### src/rtl/axi4_frame_writer.sv
// AXI4 write master: streams one frame of pixel groups into memory as back-to-back
// fixed-length INCR bursts, with a single burst (AW, W beats, B) in flight at a time.
module axi4_frame_writer #(
    parameter int MST_ID_W         = 3,
    parameter int MST_ID           = 0,
    parameter int DATA_WIDTH       = 256,
    parameter int ADDR_WIDTH       = 32,
    parameter int TRANS_DATA_LEN_W = 3,
    parameter int BURST_LEN        = 8,
    parameter int FRAME_BEAT_NUM   = 3600
) (
    input  logic                        clk,
    input  logic                        rst,
    input  logic                        frame_start_i,
    input  logic [ADDR_WIDTH-1:0]       base_addr_i,
    input  logic [DATA_WIDTH-1:0]       pg_data_i,
    input  logic                        pg_valid_i,
    output logic                        pg_ready_o,
    output logic [MST_ID_W-1:0]         m_AWID_o,
    output logic [ADDR_WIDTH-1:0]       m_AWADDR_o,
    output logic [TRANS_DATA_LEN_W-1:0] m_AWLEN_o,
    output logic [2:0]                  m_AWSIZE_o,
    output logic [1:0]                  m_AWBURST_o,
    output logic                        m_AWVALID_o,
    input  logic                        m_AWREADY_i,
    output logic [DATA_WIDTH-1:0]       m_WDATA_o,
    output logic                        m_WLAST_o,
    output logic                        m_WVALID_o,
    input  logic                        m_WREADY_i,
    input  logic [MST_ID_W-1:0]         m_BID_i,
    input  logic [1:0]                  m_BRESP_i,
    input  logic                        m_BVALID_i,
    output logic                        m_BREADY_o,
    output logic                        busy_o,
    output logic                        frame_done_o,
    output logic                        resp_err_o
);

    localparam int BURST_NUM   = FRAME_BEAT_NUM / BURST_LEN;
    localparam int BEAT_W      = (BURST_LEN > 1) ? $clog2(BURST_LEN) : 1;
    localparam int BURST_W     = (BURST_NUM > 1) ? $clog2(BURST_NUM) : 1;
    localparam int BURST_BYTES = BURST_LEN * (DATA_WIDTH / 8);

    localparam logic [BEAT_W-1:0]     LAST_BEAT   = BEAT_W'(BURST_LEN - 1);
    localparam logic [BURST_W-1:0]    LAST_BURST  = BURST_W'(BURST_NUM - 1);
    localparam logic [ADDR_WIDTH-1:0] ADDR_STEP   = ADDR_WIDTH'(BURST_BYTES);
    localparam logic [MST_ID_W-1:0]   OWN_ID      = MST_ID_W'(MST_ID);

    typedef enum logic [1:0] {
        IDLE = 2'd0,
        ADDR = 2'd1,
        DATA = 2'd2,
        RESP = 2'd3
    } state_t;

    state_t               state;
    logic [BEAT_W-1:0]    beat_cnt;
    logic [BURST_W-1:0]   burst_cnt;
    logic                 in_data;
    logic                 w_fire;
    logic                 bad_resp;

    assign m_AWID_o    = OWN_ID;
    assign m_AWLEN_o   = TRANS_DATA_LEN_W'(BURST_LEN - 1);
    assign m_AWSIZE_o  = 3'($clog2(DATA_WIDTH / 8));
    assign m_AWBURST_o = 2'b01;

    // The W channel is a direct pass-through of the pixel stream, gated so that
    // nothing moves unless the current burst's address has already been accepted.
    assign in_data    = (state == DATA);
    assign m_WDATA_o  = pg_data_i;
    assign m_WVALID_o = in_data & pg_valid_i;
    assign pg_ready_o = in_data & m_WREADY_i;
    assign m_WLAST_o  = in_data & (beat_cnt == LAST_BEAT);
    assign w_fire     = in_data & pg_valid_i & m_WREADY_i;
    assign bad_resp   = (m_BRESP_i != 2'b00) | (m_BID_i != OWN_ID);

    always_ff @(posedge clk) begin
        if (rst) begin
            state        <= IDLE;
            beat_cnt     <= '0;
            burst_cnt    <= '0;
            m_AWVALID_o  <= 1'b0;
            m_AWADDR_o   <= '0;
            m_BREADY_o   <= 1'b0;
            busy_o       <= 1'b0;
            frame_done_o <= 1'b0;
            resp_err_o   <= 1'b0;
        end else begin
            frame_done_o <= 1'b0;
            case (state)
                IDLE: begin
                    if (frame_start_i) begin
                        m_AWADDR_o  <= base_addr_i;
                        burst_cnt   <= '0;
                        resp_err_o  <= 1'b0;
                        m_AWVALID_o <= 1'b1;
                        busy_o      <= 1'b1;
                        state       <= ADDR;
                    end
                end
                ADDR: begin
                    if (m_AWREADY_i) begin
                        m_AWVALID_o <= 1'b0;
                        beat_cnt    <= '0;
                        state       <= DATA;
                    end
                end
                DATA: begin
                    if (w_fire) begin
                        beat_cnt <= beat_cnt + 1'b1;
                        if (beat_cnt == LAST_BEAT) begin
                            m_BREADY_o <= 1'b1;
                            state      <= RESP;
                        end
                    end
                end
                RESP: begin
                    if (m_BVALID_i) begin
                        m_BREADY_o <= 1'b0;
                        burst_cnt  <= burst_cnt + 1'b1;
                        if (bad_resp) begin
                            resp_err_o <= 1'b1;
                        end
                        // Address advances by whole bursts and wraps at the top of the space.
                        if (burst_cnt == LAST_BURST) begin
                            busy_o       <= 1'b0;
                            frame_done_o <= 1'b1;
                            state        <= IDLE;
                        end else begin
                            m_AWADDR_o  <= m_AWADDR_o + ADDR_STEP;
                            m_AWVALID_o <= 1'b1;
                            state       <= ADDR;
                        end
                    end
                end
                default: state <= IDLE;
            endcase
        end
    end

endmodule

### config.mk
export PLATFORM = asap7
export DESIGN_NAME = axi4_frame_writer
export DESIGN_NICKNAME = d
export VERILOG_FILES = /design/src/rtl/axi4_frame_writer.sv
export SDC_FILE = /design/constraint.sdc
export NUM_CORES = 1
export LEC_CHECK = 0
export BUFFER_PORTS_ARGS = -buffer_cell BUFx2_ASAP7_75t_R
export CAP_MARGIN = 25
export CORE_AREA = 1.5 1.5 19.1 19.3
export CORNER = BC
export DETAILED_ROUTE_END_ITERATION = 10
export DIE_AREA = 0 0 20.6 20.8
export PLACE_DENSITY = 0.55
export SYNTH_ARGS = -nofsm -noshare
export SYNTH_HDL_FRONTEND = slang
export SYNTH_SLANG_ARGS = --single-unit
### constraint.sdc
# times in ps, capacitances in fF
create_clock -name clk -period 240 [get_ports clk]
set_input_delay 48 -clock clk [delete_from_list [all_inputs] [get_ports clk]]
set_output_delay 48 -clock clk [all_outputs]
set_load 2 [all_outputs]
==> results.md, run 1 <==
- Leaving out fill and tap cells, the most frequent cell in the layout is BUFx2_ASAP7_75t_R.
- The worst register-to-register path begins at m_AWADDR_o[20].
- Entering global routing, the biggest net connects 24 pins.
- Clock-pin slew was measured on the worst setup and hold paths at 25 ps.
- Measured on the finished design, the core utilization comes to 18.17%.
- For the worst setup path, the data required time is 192 ps.
- The initialized floorplan defines 65 standard-cell rows.
- The peak supply drop is 4.715 mV.
- The worst setup path is launched from a register.
- Counting instances, the worst hold path has a depth of 2.
- Measured against its own limit, the worst slew margin works out to 79.49%.
- The wire-length estimate of the detail-placed layout is 1324 um.
- The area overhead of the layout relative to synthesis is -12.61%.
- The distinct cell type count of the synthesized netlist is 29.
- Data on the critical path arrives at its endpoint at 177 ps.
- The count of buffers added on input and output ports is 83.
- The count of nets left with antenna violations once routing finished came out at 0.
- The TritonCTS clock tree is built.
- The routed layout has 4458 vias.
- Measured in cells, the most critical reg-to-reg path has a length of 5.
- The end of the worst register-to-register path is m_AWADDR_o[31].
- The DRC violation total after the first TritonRoute iteration is 108.
- The source of the worst hold timing path is base_addr_i[2].
- In this run the standard cell core region covers 308.0 um2.
- After the last flow step, the layout net total stands at 777.
- The depth of the CTS H-tree is 2.
- The initial core utilization is 20.79%.
- The maximum operating frequency is 4444 MHz.
- The signal on the critical path passes through BUFx3 > INVx1 > NOR3x1 > BUFx2.
- After clock tree synthesis, the repair step resized 0 gates.
- The final cell count without fillers is 607.
- Clock tree synthesis found a total of 51 sinks.
- The average cell area after synthesis is 0.09852 um2.
- The run finished with clean final reports.
- The buffer count from post-CTS setup fixing is 0.
- STA classifies the critical path endpoint as an output pin.
- Power spread over the standard cell area amounts to 16440 mW/mm2.
- The die is 20.80 um tall.
- Setup violations remaining at the end of the flow were counted as 0.
- The number of global-route vias before repair is 4078.
- For this run, design rule violations remaining after detail routing come to 0.
- Counting along the longest clock path gives a buffer depth of 2.
- The static leakage is 31.81 nW.
- For the pin with the worst max-slew slack, the measured transition is 65.63 ps.
- After technology mapping, the gate count stands at 650.
- The slowest stage of the critical path belongs to the cell DFFHQNx1_ASAP7_75t_R.
- For the final routed database, the setup TNS stands at 0 ps.
- The post-route fraction of the period consumed by the critical path is 93.76%.
- The worst hold margin is 19.03 ps.
- Setup repair after global routing left no endpoint under its margin.
- The floorplan die width is 20.60 um.
- The repair_antennas step left the layout with diodes totalling 0.
- The placed cell count is 599.
- The number of maximum-capacitance violations is 0.
- The count of state elements after synthesis is 51.
- The first detailed-routing pass ran for 3 iterations.
- Leaving out fill and tap cells, the most frequent cells in the layout are BUFx2_ASAP7_75t_R, INVx1_ASAP7_75t_R, DFFHQNx1_ASAP7_75t_R, AO21x1_ASAP7_75t_R, NAND2x1_ASAP7_75t_R.
- The max-slew violation total from the final report is 0.
- The average wire per standard cell is 2.840 um.
- The reg-to-reg setup timing slack is 23 ps.
- The worst clock skew on the final layout is 4.401 ps.
- The first global-routing pass estimated 2444 um of wire.
- The routability congestion estimate from global placement is 0.5168.
- The full die area is 428.5 um2.
- After synthesis, flip-flops and latches occupy 23.22% of the total area.
- The number of buffers added to fix hold violations after cts is 0.
- The number of buffers created by CTS is 5.
- The time the worst path needs with I/O delays and setup is 225.0 ps.
- In the final layout, the share of cells above drive strength 1 is 33.33%.
- The number of warning messages in the yosys log is 1.
- In this run the clock root is driven by a BUFx4_ASAP7_75t_R.
- By startpoint and endpoint, the worst setup path is classified as reg -> out.
- The total routing usage reported by global routing is 4.657%.
- The path with the worst hold slack has its endpoint at m_AWADDR_o[2].
- The total I/O pin count is 607.
- After synthesis the cells add up to 64.04 um2.
- The number of endpoints with negative hold slack in the final report is 0.
- After global routing the overflow that remains totals 0.
- The largest single stage delay on the critical path is 51 ps.
- The worst hold path belongs to the class in -> reg.
- The clock latency reported for the late side of the worst-skew pair is 47 ps.
- Of all nets on the critical path, the largest fanout is 8.
- The final routed wirelength across all metal layers is 1724 um.
- Using the TritonRoute via totals, the vias-per-cell ratio works out to 7.344.
## report_power, final
part	internal (mW)	leakage [nW]	total, mW	switching (mW)
Sequential	0.370	8.30	0.401	0.0309
Clock	0.108	0.886	0.225	0.117
Combinational	0.136	22.6	0.294	0.158
## state kept, by name, summed over array words and instances (netlist names)
| register | count |
|---|---|
| m_AWADDR_o | 32 |
| burst_cnt | 9 |
| beat_cnt | 3 |
| state | 2 |
| busy_o | 1 |
| frame_done_o | 1 |
| m_AWVALID_o | 1 |
| m_BREADY_o | 1 |
| resp_err_o | 1 |
## how the worst max path moves through the flow
stage                         startpoint        endpoint  slack, ps  cells after the start
after floorplan           m_AWADDR_o[18]  m_AWADDR_o[31]         22                      5
after global placement    m_AWADDR_o[20]  m_AWADDR_o[31]         21                      5
after detailed placement  m_AWADDR_o[20]  m_AWADDR_o[31]         19                      5
after CTS                       state[1]      m_WVALID_o          8                      4
after global routing            state[0]       m_WLAST_o          5                      4
final                           state[0]       m_WLAST_o         15                      4
## per-layer routing
| metal | vias to the layer above | global-route usage (%) | routed length, um |
|---|---|---|---|
| M1 | 1517 | - | - |
| M2 | 2067 | 8.730 | 565 |
| M3 | 290 | 6.573 | 575 |
| M4 | 420 | 3.040 | 249 |
| M5 | 146 | 3.377 | 226 |
| M6 | 18 | 2.503 | 83 |
| M7 | - | 0.5398 | 24 |
## layout make-up
type                            instances  area, um2
Fill cell                            1295      252.0
Multi-Input combinational cell        243      25.00
Sequential cell                        51      14.87
Timing Repair Buffer                  104      8.121
Tap cell                              130      3.791
Inverter                               61      2.668
Clock buffer                            6     0.9477
Tie cell                               11     0.4811
Clock inverter                          1    0.07290
## logic make-up (layout without fill, tap and decap cells)
logic type / Yosys count / in the layout / synth area share, %
other: 2 / 11 / 0.1366
buffers and inverters: 354 / 172 / 37.59
XOR/XNOR: 2 / 2 / 0.5009
AND/OR/NAND/NOR: 123 / 123 / 17.87
flip-flops: 51 / 51 / 23.22
AO/OA/AOI/OAI: 118 / 118 / 20.67
## Yosys cell counts
library cell          number  area share (%)
BUFx2_ASAP7_75t_R        290              33
INVx1_ASAP7_75t_R         61             4.2
DFFHQNx1_ASAP7_75t_R      51              23
AO21x1_ASAP7_75t_R        36             4.9
NAND2x1_ASAP7_75t_R       25             3.4
OR3x1_ASAP7_75t_R         23             3.1
NOR2x1_ASAP7_75t_R        17             2.3
OA211x2_ASAP7_75t_R       17             3.1
AND3x1_ASAP7_75t_R        16             2.2
AO32x1_ASAP7_75t_R        14             2.6
OA21x2_ASAP7_75t_R        12             1.9
OAI21x1_ASAP7_75t_R       12             2.2
OR4x1_ASAP7_75t_R         12             1.9
AOI21x1_ASAP7_75t_R       10             1.8
OR2x2_ASAP7_75t_R         10             1.4
OAI22x1_ASAP7_75t_R        8             1.8
OR5x1_ASAP7_75t_R          8             1.5
AND2x2_ASAP7_75t_R         6            0.82
AO221x1_ASAP7_75t_R        4            0.91
AOI211x1_ASAP7_75t_R       3            0.82
BUFx3_ASAP7_75t_R          3            0.41
AND4x1_ASAP7_75t_R         2            0.32
AOI221x1_ASAP7_75t_R       2            0.64
NOR3x1_ASAP7_75t_R         2            0.50
XNOR2x2_ASAP7_75t_R        2            0.50
NAND3x1_ASAP7_75t_R        1            0.25
OR4x2_ASAP7_75t_R          1            0.18
TIEHIx1_ASAP7_75t_R        1           0.068
TIELOx1_ASAP7_75t_R        1           0.068
## worst max-delay path: cells and delay by family, from the launching register on
family	cells	cell delay (ps)
buf+inv	3	66
flops	1	51
simple gates	1	14
## stage by stage
stage / total power, mW / instance area (um2) / worst slack [ps]
after floorplan: 0.7608 / 64.43 / 22.31
after global placement: 0.7104 / 54.85 / 20.82
after detailed placement: 0.7102 / 54.85 / 18.52
after CTS: 0.9318 / 55.87 / 7.848
after global routing: 0.9593 / 55.96 / 4.666
final: 0.9202 / 55.96 / 14.97
Note: power is estimated with default switching activity, not from simulation.
==> run 2: changes to the inputs <==
Settings changed: CTS_CLUSTER_SIZE set to 28, PLACE_DENSITY 0.55 to 0.59.
==> results.md, run 2 (synthesized netlist as in run 1, its figures left out) <==
- The flow ran to the end, and the final reports show no timing, DRC or antenna violations.
- The CTS clock-pin slew for the worst setup and hold paths is 27 ps (+2 ps).
- The count of cells resized by post-cts repair is 0 (unchanged).
- The floorplan die width came to 20.60 um (unchanged).
- The final routed wirelength across all metal layers was 1790 um (+3.8%).
- The number of buffers added to fix hold violations after cts is 0 (unchanged).
- The number of endpoints with negative hold slack in the final report is 0 (unchanged).
- The global route total overflow came to 0 (unchanged).
- The clock root buffer master is BUFx4_ASAP7_75t_R.
- The worst min-delay path class is in -> reg.
- The internal power is 564.8 uW (-8.1%).
- The number of buffer and inverter instances along the worst setup path is 3 (unchanged).
- The initial core utilization was 20.79% (unchanged).
- The cell area after placement was 54.47 um2 (-0.69%).
- The switching power of the nets came to 302.2 uW (-1.2%).
- The data arrival time of the critical path is 176 ps (-2 ps).
- The average wire per standard cell was 2.954 um (+4.0%).
- The worst setup path is of the reg -> out kind.
- Setup repair after global routing left no endpoint under its margin.
- M2 is the most crowded layer.
- The quantity of I/O buffers inserted on ports is 83 (unchanged).
- Traced cell by cell, the critical path runs through BUFx3 > INVx1 > NOR3x1 > BUFx2.
- The total I/O pin count is 607 (unchanged).
- For this design, the slowest cell found on the critical path is DFFHQNx1_ASAP7_75t_R.
- The maximum operating frequency is 4474 MHz (+0.68%).
- The number of optimization iterations in the first detailed-route pass is 3 (unchanged).
- The worst hold margin is 19.24 ps (+0.2174 ps).
- The worst-case clock buffer depth is 2 (unchanged).
- The final standard cell utilization of the core is 17.98% (-0.19 points).
- The fraction of layout cells with a size suffix above 1 came to 33.19% (-0.14 points).
- The M2 capacity usage during global routing is 8.790% (+0.059 points).
- The max-slew violation total from the final report is 0 (unchanged).
- The area overhead of the layout relative to synthesis is -13.52%.
- In the layout the commonest cells are BUFx2_ASAP7_75t_R, INVx1_ASAP7_75t_R, DFFHQNx1_ASAP7_75t_R, AO21x1_ASAP7_75t_R, NAND2x1_ASAP7_75t_R.
- The time the worst path needs with I/O delays and setup was 223.5 ps (-1.514 ps).
- The number of setup violations in the final report is 0 (unchanged).
- The DRC violation total after the first TritonRoute iteration is 77 (-29%).
- The routability congestion estimate from global placement was 0.5369 (+3.9%).
- The worst clock skew on the final layout is 3.973 ps (-0.4287 ps).
- STA classifies the critical path startpoint as a register.
- The final HPWL from detailed placement came to 1406 um (+6.1%).
- The number of maximum-capacitance violations was 0 (unchanged).
- The wire length of the first global-routing pass is 2517 um (+3.0%).
- The slew at the pin closest to its max-slew limit came to 94.86 ps (+29.23 ps).
- The placed cell count is 596 (-0.50%).
- The peak supply drop is 2.746 mV (-42%).
- The largest registers in the layout are m_AWADDR_o (32), burst_cnt (9), beat_cnt (3).
- The global-route track usage on M3 came to 7.088% (+0.51 points).
- The number of nets still failing antenna checks after routing is 0 (unchanged).
- The static leakage is 31.12 nW (-2.2%).
- The sequential fraction of design power is 46.3% (+2.7 points).
- The core area was 308.0 um2 (unchanged).
- The diode insertion count for antenna repair came to 0 (unchanged).
- The DRC violation count after routing is 0 (unchanged).
- The post-route fraction of the period consumed by the critical path is 93.13% (-0.63 points).
- The post-route setup TNS is 0 ps (unchanged).
- The maximum number of pins on one net before global-route repair was 42 (+75%).
- The full die area is 428.5 um2 (unchanged).
- The longest individual stage delay on the worst path is 50 ps (about the same).
- TritonCTS built the clock tree.
- Counting flops per register, the top entry is m_AWADDR_o.
- The combinational power share was 33.6% (+1.6 points).
- The tightest slew margin relative to the limit is 70.36% (-9.1 points).
- The depth of the CTS H-tree came to 2 (unchanged).
- The switching portion of total power is 34.85% (+1.6 points).
- The power per cell area is 15660 mW/mm2 (-4.8%).
- The M4 layer usage reported by global route is 2.744% (-0.30 points).
- The final cell count without fillers is 606 (-0.16%).
- The worst setup path is captured at an output pin.
- The highest fanout seen on the critical path was 8 (unchanged).
- The vias per cell is 7.221 (-1.7%).
- The number of buffers created by CTS is 5 (unchanged).
- The data required time at the worst endpoint is 192 ps (about the same).
- The part of the power in the clock network is 20.0% (-4.5 points).
- The clock latency reported for the late side of the worst-skew pair is 47 ps (about the same).
- The most common cell after layout, fill and taps aside is BUFx2_ASAP7_75t_R.
- The total number of nets in the final design is 775 (-0.26%).
- In this design, the largest share of critical-path delay is due to buffers and inverters.
- The number of global-route vias before repair is 4080 (+0.049%).
- The cell row count is 65 (unchanged).
- The die boundary height came to 20.80 um (unchanged).
- The number of clock sinks is 51 (unchanged).
- The via count of the routed design is 4376 (-1.8%).
- The total routing usage reported by global routing is 4.821% (+0.16 points).
- The post-layout instance area is 55.37 um2 (-1.0%).
- The flip-flop count of the largest register after layout is 32 (unchanged).
==> run 2: changes by cell type in the layout (fill, tap and decap cells not counted) <==
cell	change
BUFx6f_ASAP7_75t_R	-2
BUFx2_ASAP7_75t_R	+1
BUFx24_ASAP7_75t_R	-1
INVx3_ASAP7_75t_R	+1
==> run 2: area by class of cell <==
type                    instances  area, um2
clock buffers                   6     0.5832
clock inverters                 2     0.1458
fillers                      1347      252.6
inverters                      61      2.668
multi-input cells             243      25.00
flip-flops and latches         51      14.87
well taps                     130      3.791
tie cells                      11     0.4811
repair buffers                102      7.829
==> run 2: path summary, 6_finish.rpt <==
path / from / end / slack [ps] / depth (start not counted)
min reg2reg: m_AWADDR_o[21] / m_AWADDR_o[21] / 44 / 1
min: base_addr_i[17] / m_AWADDR_o[17] / 19 / 3
max: state[0] / m_WLAST_o / 16 / 4
max reg2reg: m_AWADDR_o[20] / m_AWADDR_o[31] / 22 / 5
==> run 2: per-stage QoR <==
stage          total power [mW]  worst slack (ps)
4_1_cts                  0.8764             4.769
5_1_grt                  0.9039             5.811
3_3_place_gp             0.7080             19.43
3_5_place_dp             0.7077             18.17
6_report                 0.8671             16.49
2_1_floorplan            0.7608             22.31
==> run 2: power groups by stage <==
stage / clock network (mW) / registers (mW) / logic, mW
6_report: 0.174 / 0.402 / 0.292
5_1_grt: 0.190 / 0.405 / 0.309
2_1_floorplan: 0 / 0.411 / 0.349
3_3_place_gp: 0 / 0.415 / 0.293
3_5_place_dp: 0 / 0.415 / 0.292
4_1_cts: 0.181 / 0.403 / 0.293
==> run 2: timing repair <==
action,CTS,global route
setup buffers,0,2
setup endpoints to repair,0,1
endpoints found under the hold margin,0,0
==> run 2: per-layer routing <==
layer	vias up	wire length (um)
M1	1514	-
M4	416	226
M5	150	247
M6	12	83
M3	233	614
M2	2051	585
M7	-	32
==> run 2: worst register-to-register path, delay by kind of cell, from the launching register on <==
family,cells,stage delay [ps]
AO/OA/AOI/OAI,1,23
flip-flops,1,46
AND/OR/NAND/NOR,4,151
==> run 3: changes to the inputs <==
Settings changed: CTS_BUF_LIST set to BUFx2_ASAP7_75t_R.
==> results.md, run 3 (synthesized netlist as in run 1, its figures left out) <==
- The number of cells on the critical path is 4 (unchanged).
- The maximum number of pins on one net before global-route repair is 42 (unchanged).
- The diode insertion count for antenna repair was 0 (unchanged).
- The multi-input gate area in the final layout was 25.00 um2 (unchanged).
- The worst setup path is of the reg -> out kind.
- The maximum operating frequency is 4429 MHz (-1.0%).
- The clock root buffer master is BUFx2_ASAP7_75t_R.
- The max-slew violation total from the final report is 0 (unchanged).
- Setup repair after global routing left no endpoint under its margin.
- The most critical setup path has its startpoint at state[0].
- The count of cells resized by post-cts repair is 0 (unchanged).
- The power per cell area is 15330 mW/mm2 (-2.1%).
- The DRC violation count after routing is 0 (unchanged).
- The placed cell count is 596 (unchanged).
- The number of buffers created by CTS is 5 (unchanged).
- The final HPWL from detailed placement came to 1406 um (unchanged).
- The number of buffers added to fix hold violations after cts is 0 (unchanged).
- The flip-flop and latch area is 14.87 um2 (unchanged).
- The clock latency reported for the late side of the worst-skew pair is 47 ps (about the same).
- The number of optimization iterations in the first detailed-route pass is 4 (+1).
- The buffer count from post-CTS setup fixing is 0 (unchanged).
- The post-route setup TNS was 0 ps (unchanged).
- The nature of the critical path startpoint is a register.
- The full die area is 428.5 um2 (unchanged).
- The longest individual stage delay on the worst path is 53 ps (+3 ps).
- In this run the most critical hold path is launched from base_addr_i[17].
- The initial core utilization was 20.79% (unchanged).
- The top register by number of flip-flops is m_AWADDR_o.
- The post-layout instance area is 55.23 um2 (-0.26%).
- The cell area after placement is 54.47 um2 (unchanged).
- The number of endpoints with negative hold slack in the final report came to 0 (unchanged).
- The number of maximum-capacitance violations is 0 (unchanged).
- The via count of the routed design is 4346 (-0.69%).
- The routability congestion estimate from global placement is 0.5369 (unchanged).
- The time the worst path needs with I/O delays and setup came to 225.8 ps (+2.269 ps).
- The tightest slew margin relative to the limit is 71.43% (+1.1 points).
- The length in cells of the worst reg-to-reg path is 5 (unchanged).
- The number of global-route vias before repair came to 4078 (-0.049%).
- The number of setup violations in the final report was 0 (unchanged).
- The vias per cell is 7.172 (-0.69%).
- The area overhead of the layout relative to synthesis is -13.75%.
- The data required time at the worst endpoint is 192 ps (about the same).
- The number of clock sinks is 51 (unchanged).
- The flow ran to the end, and the final reports show no timing, DRC or antenna violations.
- The number of buffer and inverter instances along the worst setup path is 3 (unchanged).
- In the layout the commonest cells are BUFx2_ASAP7_75t_R, INVx1_ASAP7_75t_R, DFFHQNx1_ASAP7_75t_R, AO21x1_ASAP7_75t_R, NAND2x1_ASAP7_75t_R.
- The worst clock skew on the final layout is 4.907 ps (+0.9346 ps).
- The flip-flop count of the largest register after layout is 32 (unchanged).
- The cell row count is 65 (unchanged).
- The average wire per standard cell was 2.955 um (about the same).
- The number of instances on the worst hold path is 3 (unchanged).
- The post-route fraction of the period consumed by the critical path is 94.07% (+0.95 points).
- The TritonCTS clock tree is built.
- The slew at the pin closest to its max-slew limit is 91.41 ps (-3.450 ps).
- The most common cell after layout, fill and taps aside is BUFx2_ASAP7_75t_R.
- The wire length of the first global-routing pass is 2514 um (-0.12%).
- The total number of nets in the final design is 775 (unchanged).
- The static leakage was 30.96 nW (-0.52%).
- The peak supply drop was 2.404 mV (-12%).
- On the critical path, the stage with the largest delay is an instance of DFFHQNx1_ASAP7_75t_R.
- The quantity of I/O buffers inserted on ports is 83 (unchanged).
- The DRC violation total after the first TritonRoute iteration is 69 (-10%).
- The highest fanout seen on the critical path came to 8 (unchanged).
- The final cell count without fillers was 606 (unchanged).
- The global route total overflow came to 0 (unchanged).
- The wire length on M2 is 583 um (-0.34%).
- The largest registers in the layout are m_AWADDR_o (32), burst_cnt (9), beat_cnt (3).
- The worst-case clock buffer depth is 2 (unchanged).
- The launch point of the worst reg-to-reg path is m_AWADDR_o[20].
- The wire length on M3 is 614 um (unchanged).
- The amount of wire on M4 after detailed routing is 228 um (+0.88%).
- The kind of cell adding the most delay to the critical path is buffers and inverters.
- The worst min-delay path class is in -> reg.
- Walking the worst path, the cells encountered are BUFx3 > INVx1 > NOR3x1 > BUFx2.
- The die boundary height is 20.80 um (unchanged).
- The total routing usage reported by global routing was 4.817% (-0.0048 points).
- The floorplan die width came to 20.60 um (unchanged).
- The core area is 308.0 um2 (unchanged).
- The total I/O pin count is 607 (unchanged).
- The CTS clock-pin slew for the worst setup and hold paths is 40 ps (+13 ps).
- The data arrival time of the critical path is 178 ps (+2 ps).
- The number of nets still failing antenna checks after routing came to 0 (unchanged).
- The fraction of layout cells with a size suffix above 1 is 33.19% (unchanged).
- The layout filler cell count is 1353 (+0.45%).
- The type of element capturing the critical path is an output pin.
- The depth of the CTS H-tree is 2 (unchanged).
- The final routed wirelength across all metal layers was 1791 um (about the same).
## run 3: changes by cell type in the layout (fill, tap and decap cells not counted)
cell / before / now
BUFx4_ASAP7_75t_R: 5 / 0
BUFx2_ASAP7_75t_R: 84 / 89
## run 3: path summary, 6_finish.rpt
kind                          to  slack [ps]
setup / recovery       m_WLAST_o          14
hold / removal    m_AWADDR_o[17]          19
setup reg to reg  m_AWADDR_o[31]          20
hold reg to reg   m_AWADDR_o[21]          45
## run 3: final cells by class
cell class / count / share of cell area [%]
clock buffer: 6 / 0.7920
timing repair buffer: 102 / 14.18
sequential: 51 / 26.93
tie: 11 / 0.8712
clock inverter: 2 / 0.2640
multi-input combinational: 243 / 45.27
inverter: 61 / 4.831
tap: 130 / 6.864
## run 3: worst reg2reg max path, stage by stage, from the launching register on
cell                  delay, ps
DFFHQNx1_ASAP7_75t_R         49
OR4x2_ASAP7_75t_R            42
OR4x1_ASAP7_75t_R            40
OR4x1_ASAP7_75t_R            40
OR4x1_ASAP7_75t_R            29
AO32x1_ASAP7_75t_R           23
## run 3: through the flow
step	hold slack (ps)	setup slack, ps	utilization (%)	total power [mW]
after detailed placement	43.31	18.17	17.69	0.7077
after global routing	13.20	1.053	17.93	0.8832
after floorplan	41.53	22.31	-	0.7608
final	18.92	14.22	17.93	0.8468
after CTS	16.23	2.256	17.87	0.8550
after global placement	43.02	19.43	17.69	0.7080
## run 3: report_power, final
group | internal (mW) | total [mW] | switching [mW] | leakage, nW
clock network | 0.0390 | 0.153 | 0.114 | 0.359
logic | 0.134 | 0.291 | 0.157 | 22.3
registers | 0.371 | 0.402 | 0.0317 | 8.30
## run 3: routing by layer
| layer | global-route usage, % | part of all wire [%] | vias to the layer above |
|---|---|---|---|
| M4 | 2.744 | 13 | 418 |
| M6 | 2.503 | 4.6 | 12 |
| M1 | - | - | 1514 |
| M3 | 7.074 | 34 | 236 |
| M2 | 8.781 | 33 | 2016 |
| M7 | 0.8032 | 1.8 | - |
| M5 | 3.706 | 14 | 150 |
